$ cat src/rtl/led_pattern_gen.sv
// LED pattern engine: four run-time selectable modes (alternate, chase, binary count, PWM breathe)
// with two debounced push buttons that cycle the mode and the step rate.

module led_btn_debounce #(
  parameter int CYCLES = 1000000
) (
  input  logic clk,
  input  logic rst,
  input  logic btn,
  output logic press
);
  localparam int CW = $clog2(CYCLES + 1);

  logic          meta_r;
  logic          sync_r;
  logic          level_r;
  logic [CW-1:0] cnt_r;
  logic          accept_s;

  // Accept a new level on the cycle the synced input has disagreed with it for CYCLES cycles.
  always_comb begin
    accept_s = (sync_r != level_r) && (cnt_r == CW'(CYCLES - 1));
    press    = accept_s && sync_r;
  end

  // Synchroniser, stability counter and debounced level.
  always_ff @(posedge clk or negedge rst) begin
    if (!rst) begin
      meta_r  <= 1'b0;
      sync_r  <= 1'b0;
      level_r <= 1'b0;
      cnt_r   <= {CW{1'b0}};
    end else begin
      meta_r <= btn;
      sync_r <= meta_r;
      if (accept_s) begin
        level_r <= sync_r;
        cnt_r   <= {CW{1'b0}};
      end else if (sync_r != level_r) begin
        cnt_r <= cnt_r + CW'(1);
      end else begin
        cnt_r <= {CW{1'b0}};
      end
    end
  end
endmodule

module led_pattern_gen #(
  parameter int NUM_LEDS        = 4,
  parameter int STEP_DIV        = 25000000,
  parameter int DEBOUNCE_CYCLES = 1000000,
  parameter int PWM_BITS        = 8
) (
  input  logic                clk,
  input  logic                rst,
  input  logic                btn_mode,
  input  logic                btn_speed,
  output logic [NUM_LEDS-1:0] leds,
  output logic [1:0]          mode
);
  localparam int PW = $clog2(STEP_DIV + 1);
  localparam logic [PW-1:0] STEP_DIV_L = PW'(STEP_DIV);
  localparam logic [PWM_BITS-1:0] DUTY_MAX = {PWM_BITS{1'b1}};

  localparam logic [1:0] MODE_ALT     = 2'd0;
  localparam logic [1:0] MODE_CHASE   = 2'd1;
  localparam logic [1:0] MODE_COUNT   = 2'd2;
  localparam logic [1:0] MODE_BREATHE = 2'd3;

  logic [1:0]          mode_r;
  logic [1:0]          speed_r;
  logic [PW-1:0]       presc_r;
  logic [PWM_BITS-1:0] duty_r;
  logic                dir_up_r;
  logic [PWM_BITS-1:0] pwm_cnt_r;
  logic [NUM_LEDS-1:0] leds_r;

  logic          mode_press_s;
  logic          speed_press_s;
  logic [PW-1:0] limit_s;
  logic          tick_s;
  logic [1:0]    next_mode_s;

  function automatic logic [NUM_LEDS-1:0] seed_for(input logic [1:0] m);
    logic [NUM_LEDS-1:0] s;
    s = {NUM_LEDS{1'b0}};
    case (m)
      MODE_ALT: begin
        for (int i = 0; i < NUM_LEDS; i++) s[i] = (i % 2 == 0);
      end
      MODE_CHASE:   s[0] = 1'b1;
      MODE_COUNT:   s = {NUM_LEDS{1'b0}};
      MODE_BREATHE: s = {NUM_LEDS{1'b0}};
      default:      s = {NUM_LEDS{1'b0}};
    endcase
    return s;
  endfunction

  led_btn_debounce #(.CYCLES(DEBOUNCE_CYCLES)) u_deb_mode (
    .clk   (clk),
    .rst   (rst),
    .btn   (btn_mode),
    .press (mode_press_s)
  );

  led_btn_debounce #(.CYCLES(DEBOUNCE_CYCLES)) u_deb_speed (
    .clk   (clk),
    .rst   (rst),
    .btn   (btn_speed),
    .press (speed_press_s)
  );

  // A press clears the prescaler, so it also swallows a step that would land on the same cycle.
  always_comb begin
    limit_s     = STEP_DIV_L >> speed_r;
    tick_s      = (presc_r == (limit_s - PW'(1))) && !mode_press_s && !speed_press_s;
    next_mode_s = mode_r + 2'd1;
  end

  // Mode, speed, prescaler, breathe state and registered LED pattern.
  always_ff @(posedge clk or negedge rst) begin
    if (!rst) begin
      mode_r    <= MODE_ALT;
      speed_r   <= 2'd0;
      presc_r   <= {PW{1'b0}};
      duty_r    <= {PWM_BITS{1'b0}};
      dir_up_r  <= 1'b1;
      pwm_cnt_r <= {PWM_BITS{1'b0}};
      leds_r    <= seed_for(MODE_ALT);
    end else begin
      pwm_cnt_r <= pwm_cnt_r + PWM_BITS'(1);
      if (mode_press_s || speed_press_s || tick_s) begin
        presc_r <= {PW{1'b0}};
      end else begin
        presc_r <= presc_r + PW'(1);
      end
      if (speed_press_s) begin
        speed_r <= speed_r + 2'd1;
      end
      if (mode_press_s) begin
        mode_r   <= next_mode_s;
        leds_r   <= seed_for(next_mode_s);
        duty_r   <= {PWM_BITS{1'b0}};
        dir_up_r <= 1'b1;
      end else begin
        case (mode_r)
          MODE_ALT:   if (tick_s) leds_r <= ~leds_r;
          MODE_CHASE: if (tick_s) leds_r <= {leds_r[NUM_LEDS-2:0], leds_r[NUM_LEDS-1]};
          MODE_COUNT: if (tick_s) leds_r <= leds_r + NUM_LEDS'(1);
          MODE_BREATHE: begin
            leds_r <= {NUM_LEDS{(pwm_cnt_r < duty_r)}};
            // Turn around on reaching an endpoint so each endpoint is shown for one step.
            if (tick_s) begin
              if (dir_up_r) begin
                duty_r <= duty_r + PWM_BITS'(1);
                if (duty_r == (DUTY_MAX - PWM_BITS'(1))) dir_up_r <= 1'b0;
              end else begin
                duty_r <= duty_r - PWM_BITS'(1);
                if (duty_r == PWM_BITS'(1)) dir_up_r <= 1'b1;
              end
            end
          end
          default: leds_r <= leds_r;
        endcase
      end
    end
  end

  assign leds = leds_r;
  assign mode = mode_r;
endmodule

$ cat config.mk
export PLATFORM = asap7
export DESIGN_NAME = led_pattern_gen
export DESIGN_NICKNAME = d
export VERILOG_FILES = /design/src/rtl/led_pattern_gen.sv
export SDC_FILE = /design/constraint.sdc
export NUM_CORES = 1
export LEC_CHECK = 0
export BUFFER_PORTS_ARGS = -buffer_cell BUFx2_ASAP7_75t_R
export CAP_MARGIN = 40
export CORE_ASPECT_RATIO = 1.75
export CORE_UTILIZATION = 35
export CORNER = BC
export CTS_CLUSTER_SIZE = 14
export DETAILED_ROUTE_END_ITERATION = 16
export GPL_ROUTABILITY_DRIVEN = 0
export PLACE_DENSITY_LB_ADDON = 0.08
export SLEW_MARGIN = 30
export SYNTH_ARGS = -nofsm -noshare
export SYNTH_HDL_FRONTEND = slang
export SYNTH_SLANG_ARGS = --single-unit
$ cat constraint.sdc
# times in ps, capacitances in fF
create_clock -name clk -period 339 [get_ports clk]
set_input_delay 16.95 -clock clk [delete_from_list [all_inputs] [get_ports clk]]
set_output_delay 16.95 -clock clk [all_outputs]
set_load 2 [all_outputs]
==> out/qor.yml, run 1 <==
setup_path:
  crit_family: "simple AND/OR/NAND/NOR gates"
  max_stage_delay_ps: 56
  crit_path_frequent_cell: "OR3x1"
  crit_path_max_fanout: 5
  required_ps: 376
  startpoint_type: "flip-flop"
  worstSetupPathType: "reg -> reg"
  path_cells: "OR5x1, OR5x1, OR3x1, OR3x1, OR3x1, XNOR2x2, AND2x2"
  crit_slowest_cell: "DFFASRHQNx1"
  endpoint_kind: "flip-flop"
  cp.arrival_ps: 329
  critical_path_buf_inv_count: 0
yosys:
  synth-seq-cells: 96
  synth_area_um2: 78.82
  ys_warn_count: 1
  syn_inst: 537
  async_reset_ff_frac: 1.000
  synth_ff_type: "DFFASRHQNx1"
  synth.avg_cell_area_um2: 0.1468
  ys_seq_area_frac: 0.4617
  synthDistinctLibCells: 36
grt:
  grtUsageTotal: 0.06444
  grt_pass1_wl_mm: 2.435
  grt_overflow: 0
  grt_max_degree: 43
  grt_pass1_vias: 4955
floorplan:
  dieHeight_um: 21.85
  ios: 10
  fp-row-count: 73
  core_area_um2: 222.4
  start_util: 0.3543
  die_area_um2: 291.5
  die_w_um: 13.34
pwr:
  power_density_mw_per_mm2: 6088
  ir_drop_mv: 3.087
  p_leak_nw: 43.67
place:
  portBuffers: 9
  dp_slack_ps: 52.21
  dpl.hpwl_mm: 1.102
detailed_routing:
  initialDrtViolationCount: 176
  via_per_inst: 6.498
  drc: 0
  firstDrtPassIters: 3
  ant_nets: 0
  finalWirelength_mm: 1.487
  vias: 5205
  wire_per_inst_um: 1.856
sta:
  worst_pin_slew_ps: 177.8
  period_needed_ps: 292.6
  final.setup.tns_ps: 0
  setup_slack_ps: 46.40
  timing_hold_violations_final: 0
  max_freq_ghz: 3.418
  setup_viol: 0
  max_slew_margin: 0.4444
  rsz0062_at_grt: "false"
  clock_skew_ps: 4.557
  final.period_utilization: 0.8631
  report.final.slew_viol_count: 0
finish:
  nNetsFinal: 654
  fillerInstances: 1121
  layout-drive-gt1-share: 0.2366
  num_antenna_cells: 0
  syn2layout_area_growth_pct: 13.62
clock_tree:
  clockBufferDepth: 2
  cts-resized-gates: 0
  numCtsBuffers: 9
  cts_tree: "built"
  insertion_delay_ps: 51
  root_buffer: "BUFx4"
  htree_levels: 3
  ctsHoldBuffers: 9
  clk_pin_slew_ps: 23
  cts_setup_buffers: 0
  cts_num_sinks: 96
outcome:
  outcome: "finished clean"
min_path:
  hold_class: "in -> async"
job:
  drv_cap: 0
-- layout by cell type (no fill, tap or decap), types with 2 or more instances in the layout --
master,count
AND5x1,5
AO22x1,2
OA211x2,5
AO32x1,2
AND4x1,13
AOI221x1,2
OAI22x1,3
OR4x1,17
BUFx12,2
AO221x1,3
NAND2x1,39
AND3x1,62
DFFASRHQNx1,96
AND2x2,35
OA21x2,10
OR3x1,41
AOI21x1,2
AO21x1,19
INVx3,3
BUFx3,9
XNOR2x2,21
BUFx4,9
TIEHIx1,96
NOR2x1,13
XOR2x2,16
OAI21x1,25
OR5x1,11
BUFx2,19
OR2x2,18
INVx1,47
OA22x2,2
-- cell usage after synthesis (2+ instances only) --
cell / number / area [um2]
AND2x2: 35 / 3.062
INVx1: 47 / 2.056
BUFx2: 18 / 1.312
OAI21x1: 25 / 2.916
OA211x2: 5 / 0.5832
AO32x1: 2 / 0.2333
AND4x1: 13 / 1.327
OA21x2: 10 / 1.021
AND3x1: 62 / 5.424
AOI21x1: 2 / 0.2333
OA22x2: 2 / 0.2916
NAND2x1: 39 / 3.412
AND5x1: 5 / 0.5832
AO21x1: 19 / 1.662
AOI221x1: 2 / 0.4082
OR4x1: 17 / 1.735
XNOR2x2: 21 / 3.368
XOR2x2: 16 / 2.566
NOR2x1: 13 / 1.137
OR3x1: 41 / 3.587
AO221x1: 3 / 0.4374
DFFASRHQNx1: 96 / 36.39
OAI22x1: 3 / 0.4374
OR2x2: 18 / 1.575
OR5x1: 11 / 1.283
AO22x1: 2 / 0.2624
-- sequential cells by signal (all words and copies together) (netlist names) --
register             flops
u_deb_mode.level_r       1
dir_up_r                 1
speed_r                  2
u_deb_speed.sync_r       1
u_deb_speed.cnt_r       20
u_deb_speed.level_r      1
u_deb_mode.sync_r        1
u_deb_mode.cnt_r        20
u_deb_mode.meta_r        1
u_deb_speed.meta_r       1
pwm_cnt_r                8
leds                     4
presc_r                 25
mode                     2
duty_r                   8
-- final cells by class --
cell class	instances	area [um2]	area share
well taps	146	4.257	0.04754
tie cells	96	4.199	0.04689
flip-flops and latches	96	36.39	0.4064
clock inverters	4	0.3062	0.003419
multi-input cells	373	38.78	0.4331
clock buffers	12	1.458	0.01628
repair buffers	27	2.100	0.02345
inverters	47	2.056	0.02296
-- where the power goes --
part | total, W | internal, W | leakage (nW) | switching, W
clock | 0.000259 | 0.000113 | 1.40 | 0.000146
combinational | 0.0000333 | 0.00000887 | 32.4 | 0.0000244
sequential | 0.000252 | 0.000249 | 9.87 | 0.00000357
-- worst reg2reg max path: cells and delay by family (launching register included) --
kind | cells | stage delay, ps
AND/OR/NAND/NOR | 6 | 200
flip-flops | 1 | 56
XOR/XNOR | 1 | 22
-- stage by stage --
stage                     area (um2)  power [W]  hold WS [ps]  instances  utilization
after floorplan                82.97  0.0002803        -8.842        632            -
after global placement         87.13  0.0002915         18.34        776       0.3917
after detailed placement       87.13  0.0002917         18.44        776       0.3917
after CTS                      89.55  0.0005540         6.583        801       0.4026
after global routing           89.55  0.0005685         3.695        801       0.4026
final                          89.55  0.0005452         4.961        801       0.4026
-- kinds of logic after synthesis --
group / Yosys count / share of synthesized area
AOI/OAI and AO/OA: 78 / 0.1156
other: 1 / 0.0005549
and+or+nand+nor: 256 / 0.2973
DFF: 96 / 0.4617
adders and majority gates: 1 / 0.001665
xor gates and xnor gates: 38 / 0.07751
buffers and inverters: 67 / 0.04569
-- per-layer routing --
layer	wire length [um]	GRT usage	vias up
M6	0	0	0
M1	-	-	1996
M4	47	0.01187	21
M2	535	0.1239	3041
M5	29	0.01962	0
M3	876	0.1536	147
M7	0	0	-
-- path summary, 6_finish.rpt --
kind,from,end,slack (ps),depth (start not counted)
worst min-delay path,rst,duty_r[1]$_DFFE_PN0P_,5,2
worst max register to register,u_deb_mode.cnt_r[0]$_DFF_PN0_,u_deb_mode.cnt_r[19]$_DFF_PN0_,46,7
worst min register to register,u_deb_mode.meta_r$_DFF_PN0_,u_deb_mode.sync_r$_DFF_PN0_,31,1
min in group clk,btn_speed,u_deb_speed.meta_r$_DFF_PN0_,12,5
max in group asynchronous,rst,u_deb_speed.cnt_r[14]$_DFF_PN0_,259,3
worst max-delay path,u_deb_mode.cnt_r[0]$_DFF_PN0_,u_deb_mode.cnt_r[19]$_DFF_PN0_,46,7
(Power assumes the default switching activity.)
==> run 2: changes to the inputs <==
--- a/config.mk
+++ b/config.mk
@@ -8,7 +8,7 @@
 export BUFFER_PORTS_ARGS = -buffer_cell BUFx2_ASAP7_75t_R
 export CAP_MARGIN = 40
 export CORE_ASPECT_RATIO = 1.75
-export CORE_UTILIZATION = 35
+export CORE_UTILIZATION = 30
 export CORNER = BC
 export CTS_CLUSTER_SIZE = 14
 export DETAILED_ROUTE_END_ITERATION = 16
==> out/qor.yml, run 2 (synthesized netlist as in run 1, its figures left out) <==
setup_path:
  r2r_slack_ps: 46  # about the same
  r2r-start: "presc_r[3]$_DFF_PN0_"
  r2r-end: "presc_r[24]$_DFF_PN0_"
  endpoint_kind: "flip-flop"
  startpoint_type: "flip-flop"
  required_ps: 368  # -7 ps
  worstSetupPathType: "reg -> reg"
  crit_path_max_fanout: 7  # +2
  cp.arrival_ps: 323  # -7 ps
  reg2regPathDepth: 7  # unchanged
finish:
  largest_register_ffs: 25  # unchanged
  syn2layout_area_growth_pct: 15.06
  num_antenna_cells: 0  # unchanged
  multiInputGateArea_um2: 38.78  # unchanged
  ff_latch_area_um2: 36.39  # unchanged
  layout_common_cells: "96 x DFFASRHQNx1, 96 x TIEHIx1, 62 x AND3x1"
  nNetsFinal: 653  # -0.15%
  top_register: "presc_r"
  fillerInstances: 1278  # +14%
  finalInstanceArea_um2: 90.69  # +1.3%
  biggestRegsByFlops: "presc_r: 25 flops, u_deb_mode.cnt_r: 20 flops, u_deb_speed.cnt_r: 20 flops"
  layout-drive-gt1-share: 0.2355  # -0.001167
clock_tree:
  clockBufferDepth: 2  # unchanged
  cts_num_sinks: 96  # unchanged
  root_buffer: "BUFx8"
  cts_tree: "built"
  cts-resized-gates: 0  # unchanged
  insertion_delay_ps: 44  # -7 ps
  clk_pin_slew_ps: 15  # -8 ps
  cts_setup_buffers: 0  # unchanged
  htree_levels: 3  # unchanged
  numCtsBuffers: 9  # unchanged
  ctsHoldBuffers: 6  # -3
pwr:
  power_frac_comb: 0.052  # -0.009
  ir_drop_mv: 2.420  # -22%
  clock_power_share: 0.544  # +0.068
  internal-power_w: 0.0004399  # +19%
  p_leak_nw: 44.73  # +2.4%
  net-switching-power_w: 0.0001900  # +9.2%
  power_density_mw_per_mm2: 6947  # +14%
  p_total_w: 0.0006300  # +16%
  p_sw_frac: 0.3016  # -0.01748
  seq_power_share: 0.404  # -0.059
place:
  portBuffers: 9  # unchanged
  dpl.hpwl_mm: 1.092  # -0.93%
  place_area_um2: 87.66  # +0.60%
  dp_slack_ps: 49.55  # -2.659 ps
sta:
  final.setup.tns_ps: 0  # unchanged
  period_needed_ps: 293.2  # +0.6427 ps
  max_freq_ghz: 3.410  # -0.22%
  clock_skew_ps: 3.466  # -1.091 ps
  max_slew_margin: 0.4715  # +0.02713
  report.final.slew_viol_count: 0  # unchanged
  worst_pin_slew_ps: 169.1  # -8.681 ps
  final.period_utilization: 0.8650  # +0.001896
  setup_slack_ps: 45.75  # -0.6427 ps
  timing_hold_violations_final: 0  # unchanged
  rsz0062_at_grt: "false"
  setup_viol: 0  # unchanged
outcome:
  outcome: "finished clean"
grt:
  grt_pass1_vias: 4905  # -1.0%
  grtUsageTotal: 0.05733  # -0.007110
  grt_overflow: 0  # unchanged
  grt_pass1_wl_mm: 2.464  # +1.2%
  grt_max_degree: 42  # -2.3%
job:
  drv_cap: 0  # unchanged
detailed_routing:
  drt-m2-wl_um: 579  # +8.2%
  wl_m4_um: 60  # +28%
  wire_per_inst_um: 1.871  # +0.77%
  initialDrtViolationCount: 132  # -25%
  drc: 0  # unchanged
  via_per_inst: 6.432  # -1.0%
  ant_nets: 0  # unchanged
  vias: 5223  # +0.35%
  wl_m3_um: 851  # -2.9%
  finalWirelength_mm: 1.519  # +2.2%
  firstDrtPassIters: 4  # +1
floorplan:
  die_w_um: 14.25  # +6.8%
  core_area_um2: 260.3  # +17%
  dieHeight_um: 23.44  # +7.3%
  die_area_um2: 334.1  # +15%
  fp-row-count: 79  # +8.2%
  start_util: 0.3028  # -0.05154
  ios: 10  # unchanged
min_path:
  hold_class: "in -> async"
run 2: changes by cell type in the layout (fill, tap and decap cells not counted), sizes merged:
cell	delta
BUF	-1
run 2: cell type report:
cell class / count / area share
inverter: 47 / 0.02267
timing repair buffer: 26 / 0.02267
clock buffer: 12 / 0.02444
sequential: 96 / 0.4013
tap: 158 / 0.05080
tie: 96 / 0.04630
multi-input combinational: 373 / 0.4277
clock inverter: 4 / 0.004180
run 2: how the worst max path moves through the flow:
stage               slack, ps  cells after the start                           from                     to
finish                     46                      7           presc_r[3]$_DFF_PN0_  presc_r[24]$_DFF_PN0_
global route               38                      7  u_deb_mode.cnt_r[0]$_DFF_PN0_   presc_r[5]$_DFF_PN0_
CTS                        47                      7           presc_r[3]$_DFF_PN0_  presc_r[24]$_DFF_PN0_
detailed placement         50                      7           presc_r[3]$_DFF_PN0_  presc_r[24]$_DFF_PN0_
global placement           52                      7           presc_r[3]$_DFF_PN0_  presc_r[24]$_DFF_PN0_
floorplan                  53                      8           presc_r[0]$_DFF_PN0_  presc_r[24]$_DFF_PN0_
run 2: through the flow:
stage | std cells | hold slack [ps] | utilization
CTS | 812 | 2.944 | 0.3484
floorplan | 632 | -8.842 | -
global placement | 790 | 18.15 | 0.3367
detailed placement | 790 | 18.19 | 0.3367
finish | 812 | 0.5330 | 0.3484
global route | 812 | 3.453 | 0.3484
run 2: power by group through the flow:
stage	clock [W]	sequential [W]	combinational [W]
6_report	0.000343	0.000254	0.0000329
5_1_grt	0.000364	0.000254	0.0000357
4_1_cts	0.000352	0.000254	0.0000331
3_5_place_dp	0	0.000261	0.0000315
3_3_place_gp	0	0.000261	0.0000313
2_1_floorplan	0	0.000260	0.0000200
run 2: worst max-delay path, cell delays in order (launching register included):
cell and delay (ps):
DFFASRHQNx1 60, OR5x1 38, OR5x1 44, OR3x1 33
OR4x1 39, OR4x1 35, XNOR2x1 12, AND2x4 16
run 2: routing by layer:
layer / share of wire / vias up / global-route usage
M7: 0 / - / 0
M6: 0 / 0 / 0
M5: 0.018 / 0 / 0.01833
M4: 0.039 / 21 / 0.01541
M3: 0.56 / 126 / 0.1284
M2: 0.38 / 3081 / 0.1153
M1: - / 1995 / -
==> run 3: changes to the inputs <==
--- a/config.mk
+++ b/config.mk
@@ -7,6 +7,8 @@
 export LEC_CHECK = 0
 export BUFFER_PORTS_ARGS = -buffer_cell BUFx2_ASAP7_75t_R
 export CAP_MARGIN = 40
+export CELL_PAD_IN_SITES_DETAIL_PLACEMENT = 1
+export CELL_PAD_IN_SITES_GLOBAL_PLACEMENT = 2
 export CORE_ASPECT_RATIO = 1.75
 export CORE_UTILIZATION = 30
 export CORNER = BC
@@ -14,6 +16,7 @@
 export DETAILED_ROUTE_END_ITERATION = 16
 export GPL_ROUTABILITY_DRIVEN = 0
 export PLACE_DENSITY_LB_ADDON = 0.08
+export SKIP_CTS_REPAIR_TIMING = 1
 export SLEW_MARGIN = 30
 export SYNTH_ARGS = -nofsm -noshare
 export SYNTH_HDL_FRONTEND = slang
==> out/qor.yml, run 3 (synthesized netlist as in run 1, its figures left out) <==
detailed_routing:
  ant_nets: 0  # unchanged
  wire_per_inst_um: 2.074  # +11%
  firstDrtPassIters: 3  # -1
  initialDrtViolationCount: 98  # -26%
  drc: 0  # unchanged
  vias: 5264  # +0.78%
  finalWirelength_mm: 1.676  # +10%
  via_per_inst: 6.515  # +1.3%
finish:
  top_register: "presc_r"
  layout_common_cells: "96 x DFFASRHQNx1, 96 x TIEHIx1, 62 x AND3x1"
  layout-drive-gt1-share: 0.2308  # -0.004705
  final_util: 0.3468  # -0.001568
  num_antenna_cells: 0  # unchanged
  fillerInstances: 1471  # +15%
  nNetsFinal: 650  # -0.46%
  biggestRegsByFlops: "presc_r: 25 flops, u_deb_mode.cnt_r: 20 flops, u_deb_speed.cnt_r: 20 flops"
  largest_register_ffs: 25  # unchanged
  syn2layout_area_growth_pct: 14.54
  final_cell_count_no_fill: 808  # -0.49%
sta:
  rsz0062_at_grt: "false"
  clock_skew_ps: 2.686  # -0.7798 ps
  period_needed_ps: 291.5  # -1.769 ps
  timing_hold_violations_final: 0  # unchanged
  max_slew_margin: 0.4643  # -0.007274
  worst_pin_slew_ps: 171.4  # +2.328 ps
  max_freq_ghz: 3.431  # +0.61%
  final.period_utilization: 0.8598  # -0.005218
  final.setup.tns_ps: 0  # unchanged
  setup_viol: 0  # unchanged
  report.final.slew_viol_count: 0  # unchanged
floorplan:
  ios: 10  # unchanged
  die_w_um: 14.25  # unchanged
  start_util: 0.3028  # unchanged
  fp-row-count: 79  # unchanged
  dieHeight_um: 23.44  # unchanged
  die_area_um2: 334.1  # unchanged
  core_area_um2: 260.3  # unchanged
grt:
  grt_max_degree: 41  # -2.4%
  grt_overflow: 0  # unchanged
  grt_pass1_wl_mm: 2.660  # +8.0%
  grt_pass1_vias: 5108  # +4.1%
  grtUsageTotal: 0.06267  # +0.005342
place:
  placed_cells: 787  # -0.38%
  dpl.hpwl_mm: 1.239  # +13%
  portBuffers: 9  # unchanged
setup_path:
  crit_path_max_fanout: 7  # unchanged
  crit_slowest_cell: "DFFASRHQNx1"
  path_cells: "OR5x1, OR5x1, OR3x1, OR4x1, OR4x1, XNOR2x1, AND2x4"
  worstSetupPathType: "reg -> reg"
  crit_family: "simple AND/OR/NAND/NOR gates"
  cp.arrival_ps: 321  # about the same
  endpoint_kind: "flip-flop"
  max_stage_delay_ps: 60  # about the same
  required_ps: 369  # about the same
  startpoint_type: "flip-flop"
  critical_path_buf_inv_count: 0  # unchanged
clock_tree:
  clockBufferDepth: 2  # unchanged
  root_buffer: "BUFx8"
  insertion_delay_ps: 43  # about the same
  clk_pin_slew_ps: 14  # about the same
  numCtsBuffers: 9  # unchanged
  htree_levels: 3  # unchanged
  cts_tree: "built"
  cts_num_sinks: 96  # unchanged
pwr:
  ir_drop_mv: 3.048  # +26%
  power_density_mw_per_mm2: 6741  # -3.0%
  p_leak_nw: 44.27  # -1.0%
  p_total_w: 0.0006085  # -3.4%
outcome:
  outcome: "finished clean"
job:
  drv_cap: 0  # unchanged
min_path:
  hold_class: "in -> async"
==> run 3: cell types whose count changed in the layout (fill, tap and decap cells not counted), sizes merged <==
cell	change
INV	-2
BUF	-2
==> run 3: per-layer routing <==
layer  vias up  track usage  wire, um
M7           -            0         0
M6           0            0         0
M5           0      0.02277        39
M4          24      0.01249        55
M3         120       0.1469       967
M2        3133       0.1195       615
M1        1987            -         -
==> run 3: power by group <==
group	internal [W]	switching, W	total (W)
registers	0.000251	0.00000374	0.000254
clock network	0.000170	0.000151	0.000321
logic	0.00000859	0.0000247	0.0000333
==> run 3: cell type report <==
cell class | count | area, um2 | share of cell area
Tie cell | 96 | 4.199 | 0.04651
Multi-Input combinational cell | 373 | 38.78 | 0.4296
Tap cell | 158 | 4.607 | 0.05103
Timing Repair Buffer | 23 | 1.910 | 0.02116
Clock buffer | 13 | 2.187 | 0.02422
Inverter | 47 | 2.056 | 0.02277
Sequential cell | 96 | 36.39 | 0.4031
Clock inverter | 2 | 0.1458 | 0.001615
==> run 3: path summary, 6_finish.rpt <==
kind                                               from                      endpoint  slack, ps  cells past startpoint
max                                presc_r[3]$_DFF_PN0_         presc_r[24]$_DFF_PN0_         48                      7
max reg2reg                        presc_r[3]$_DFF_PN0_         presc_r[24]$_DFF_PN0_         48                      7
min in group clk                              btn_speed  u_deb_speed.meta_r$_DFF_PN0_          8                      4
min reg2reg                u_deb_speed.meta_r$_DFF_PN0_  u_deb_speed.sync_r$_DFF_PN0_         33                      1
min                                                 rst        pwm_cnt_r[5]$_DFF_PN0_          2                      1
max in group asynchronous                           rst         presc_r[12]$_DFF_PN0_        259                      2
==> run 3: metrics by stage <==
step	setup slack [ps]	instance area, um2	hold WS [ps]
detailed placement	48.90	87.51	18.25
global route	37.20	90.28	2.917
floorplan	53.08	82.97	-8.842
CTS	46.77	89.84	-30.62
global placement	53.23	87.51	18.33
finish	47.52	90.28	1.752
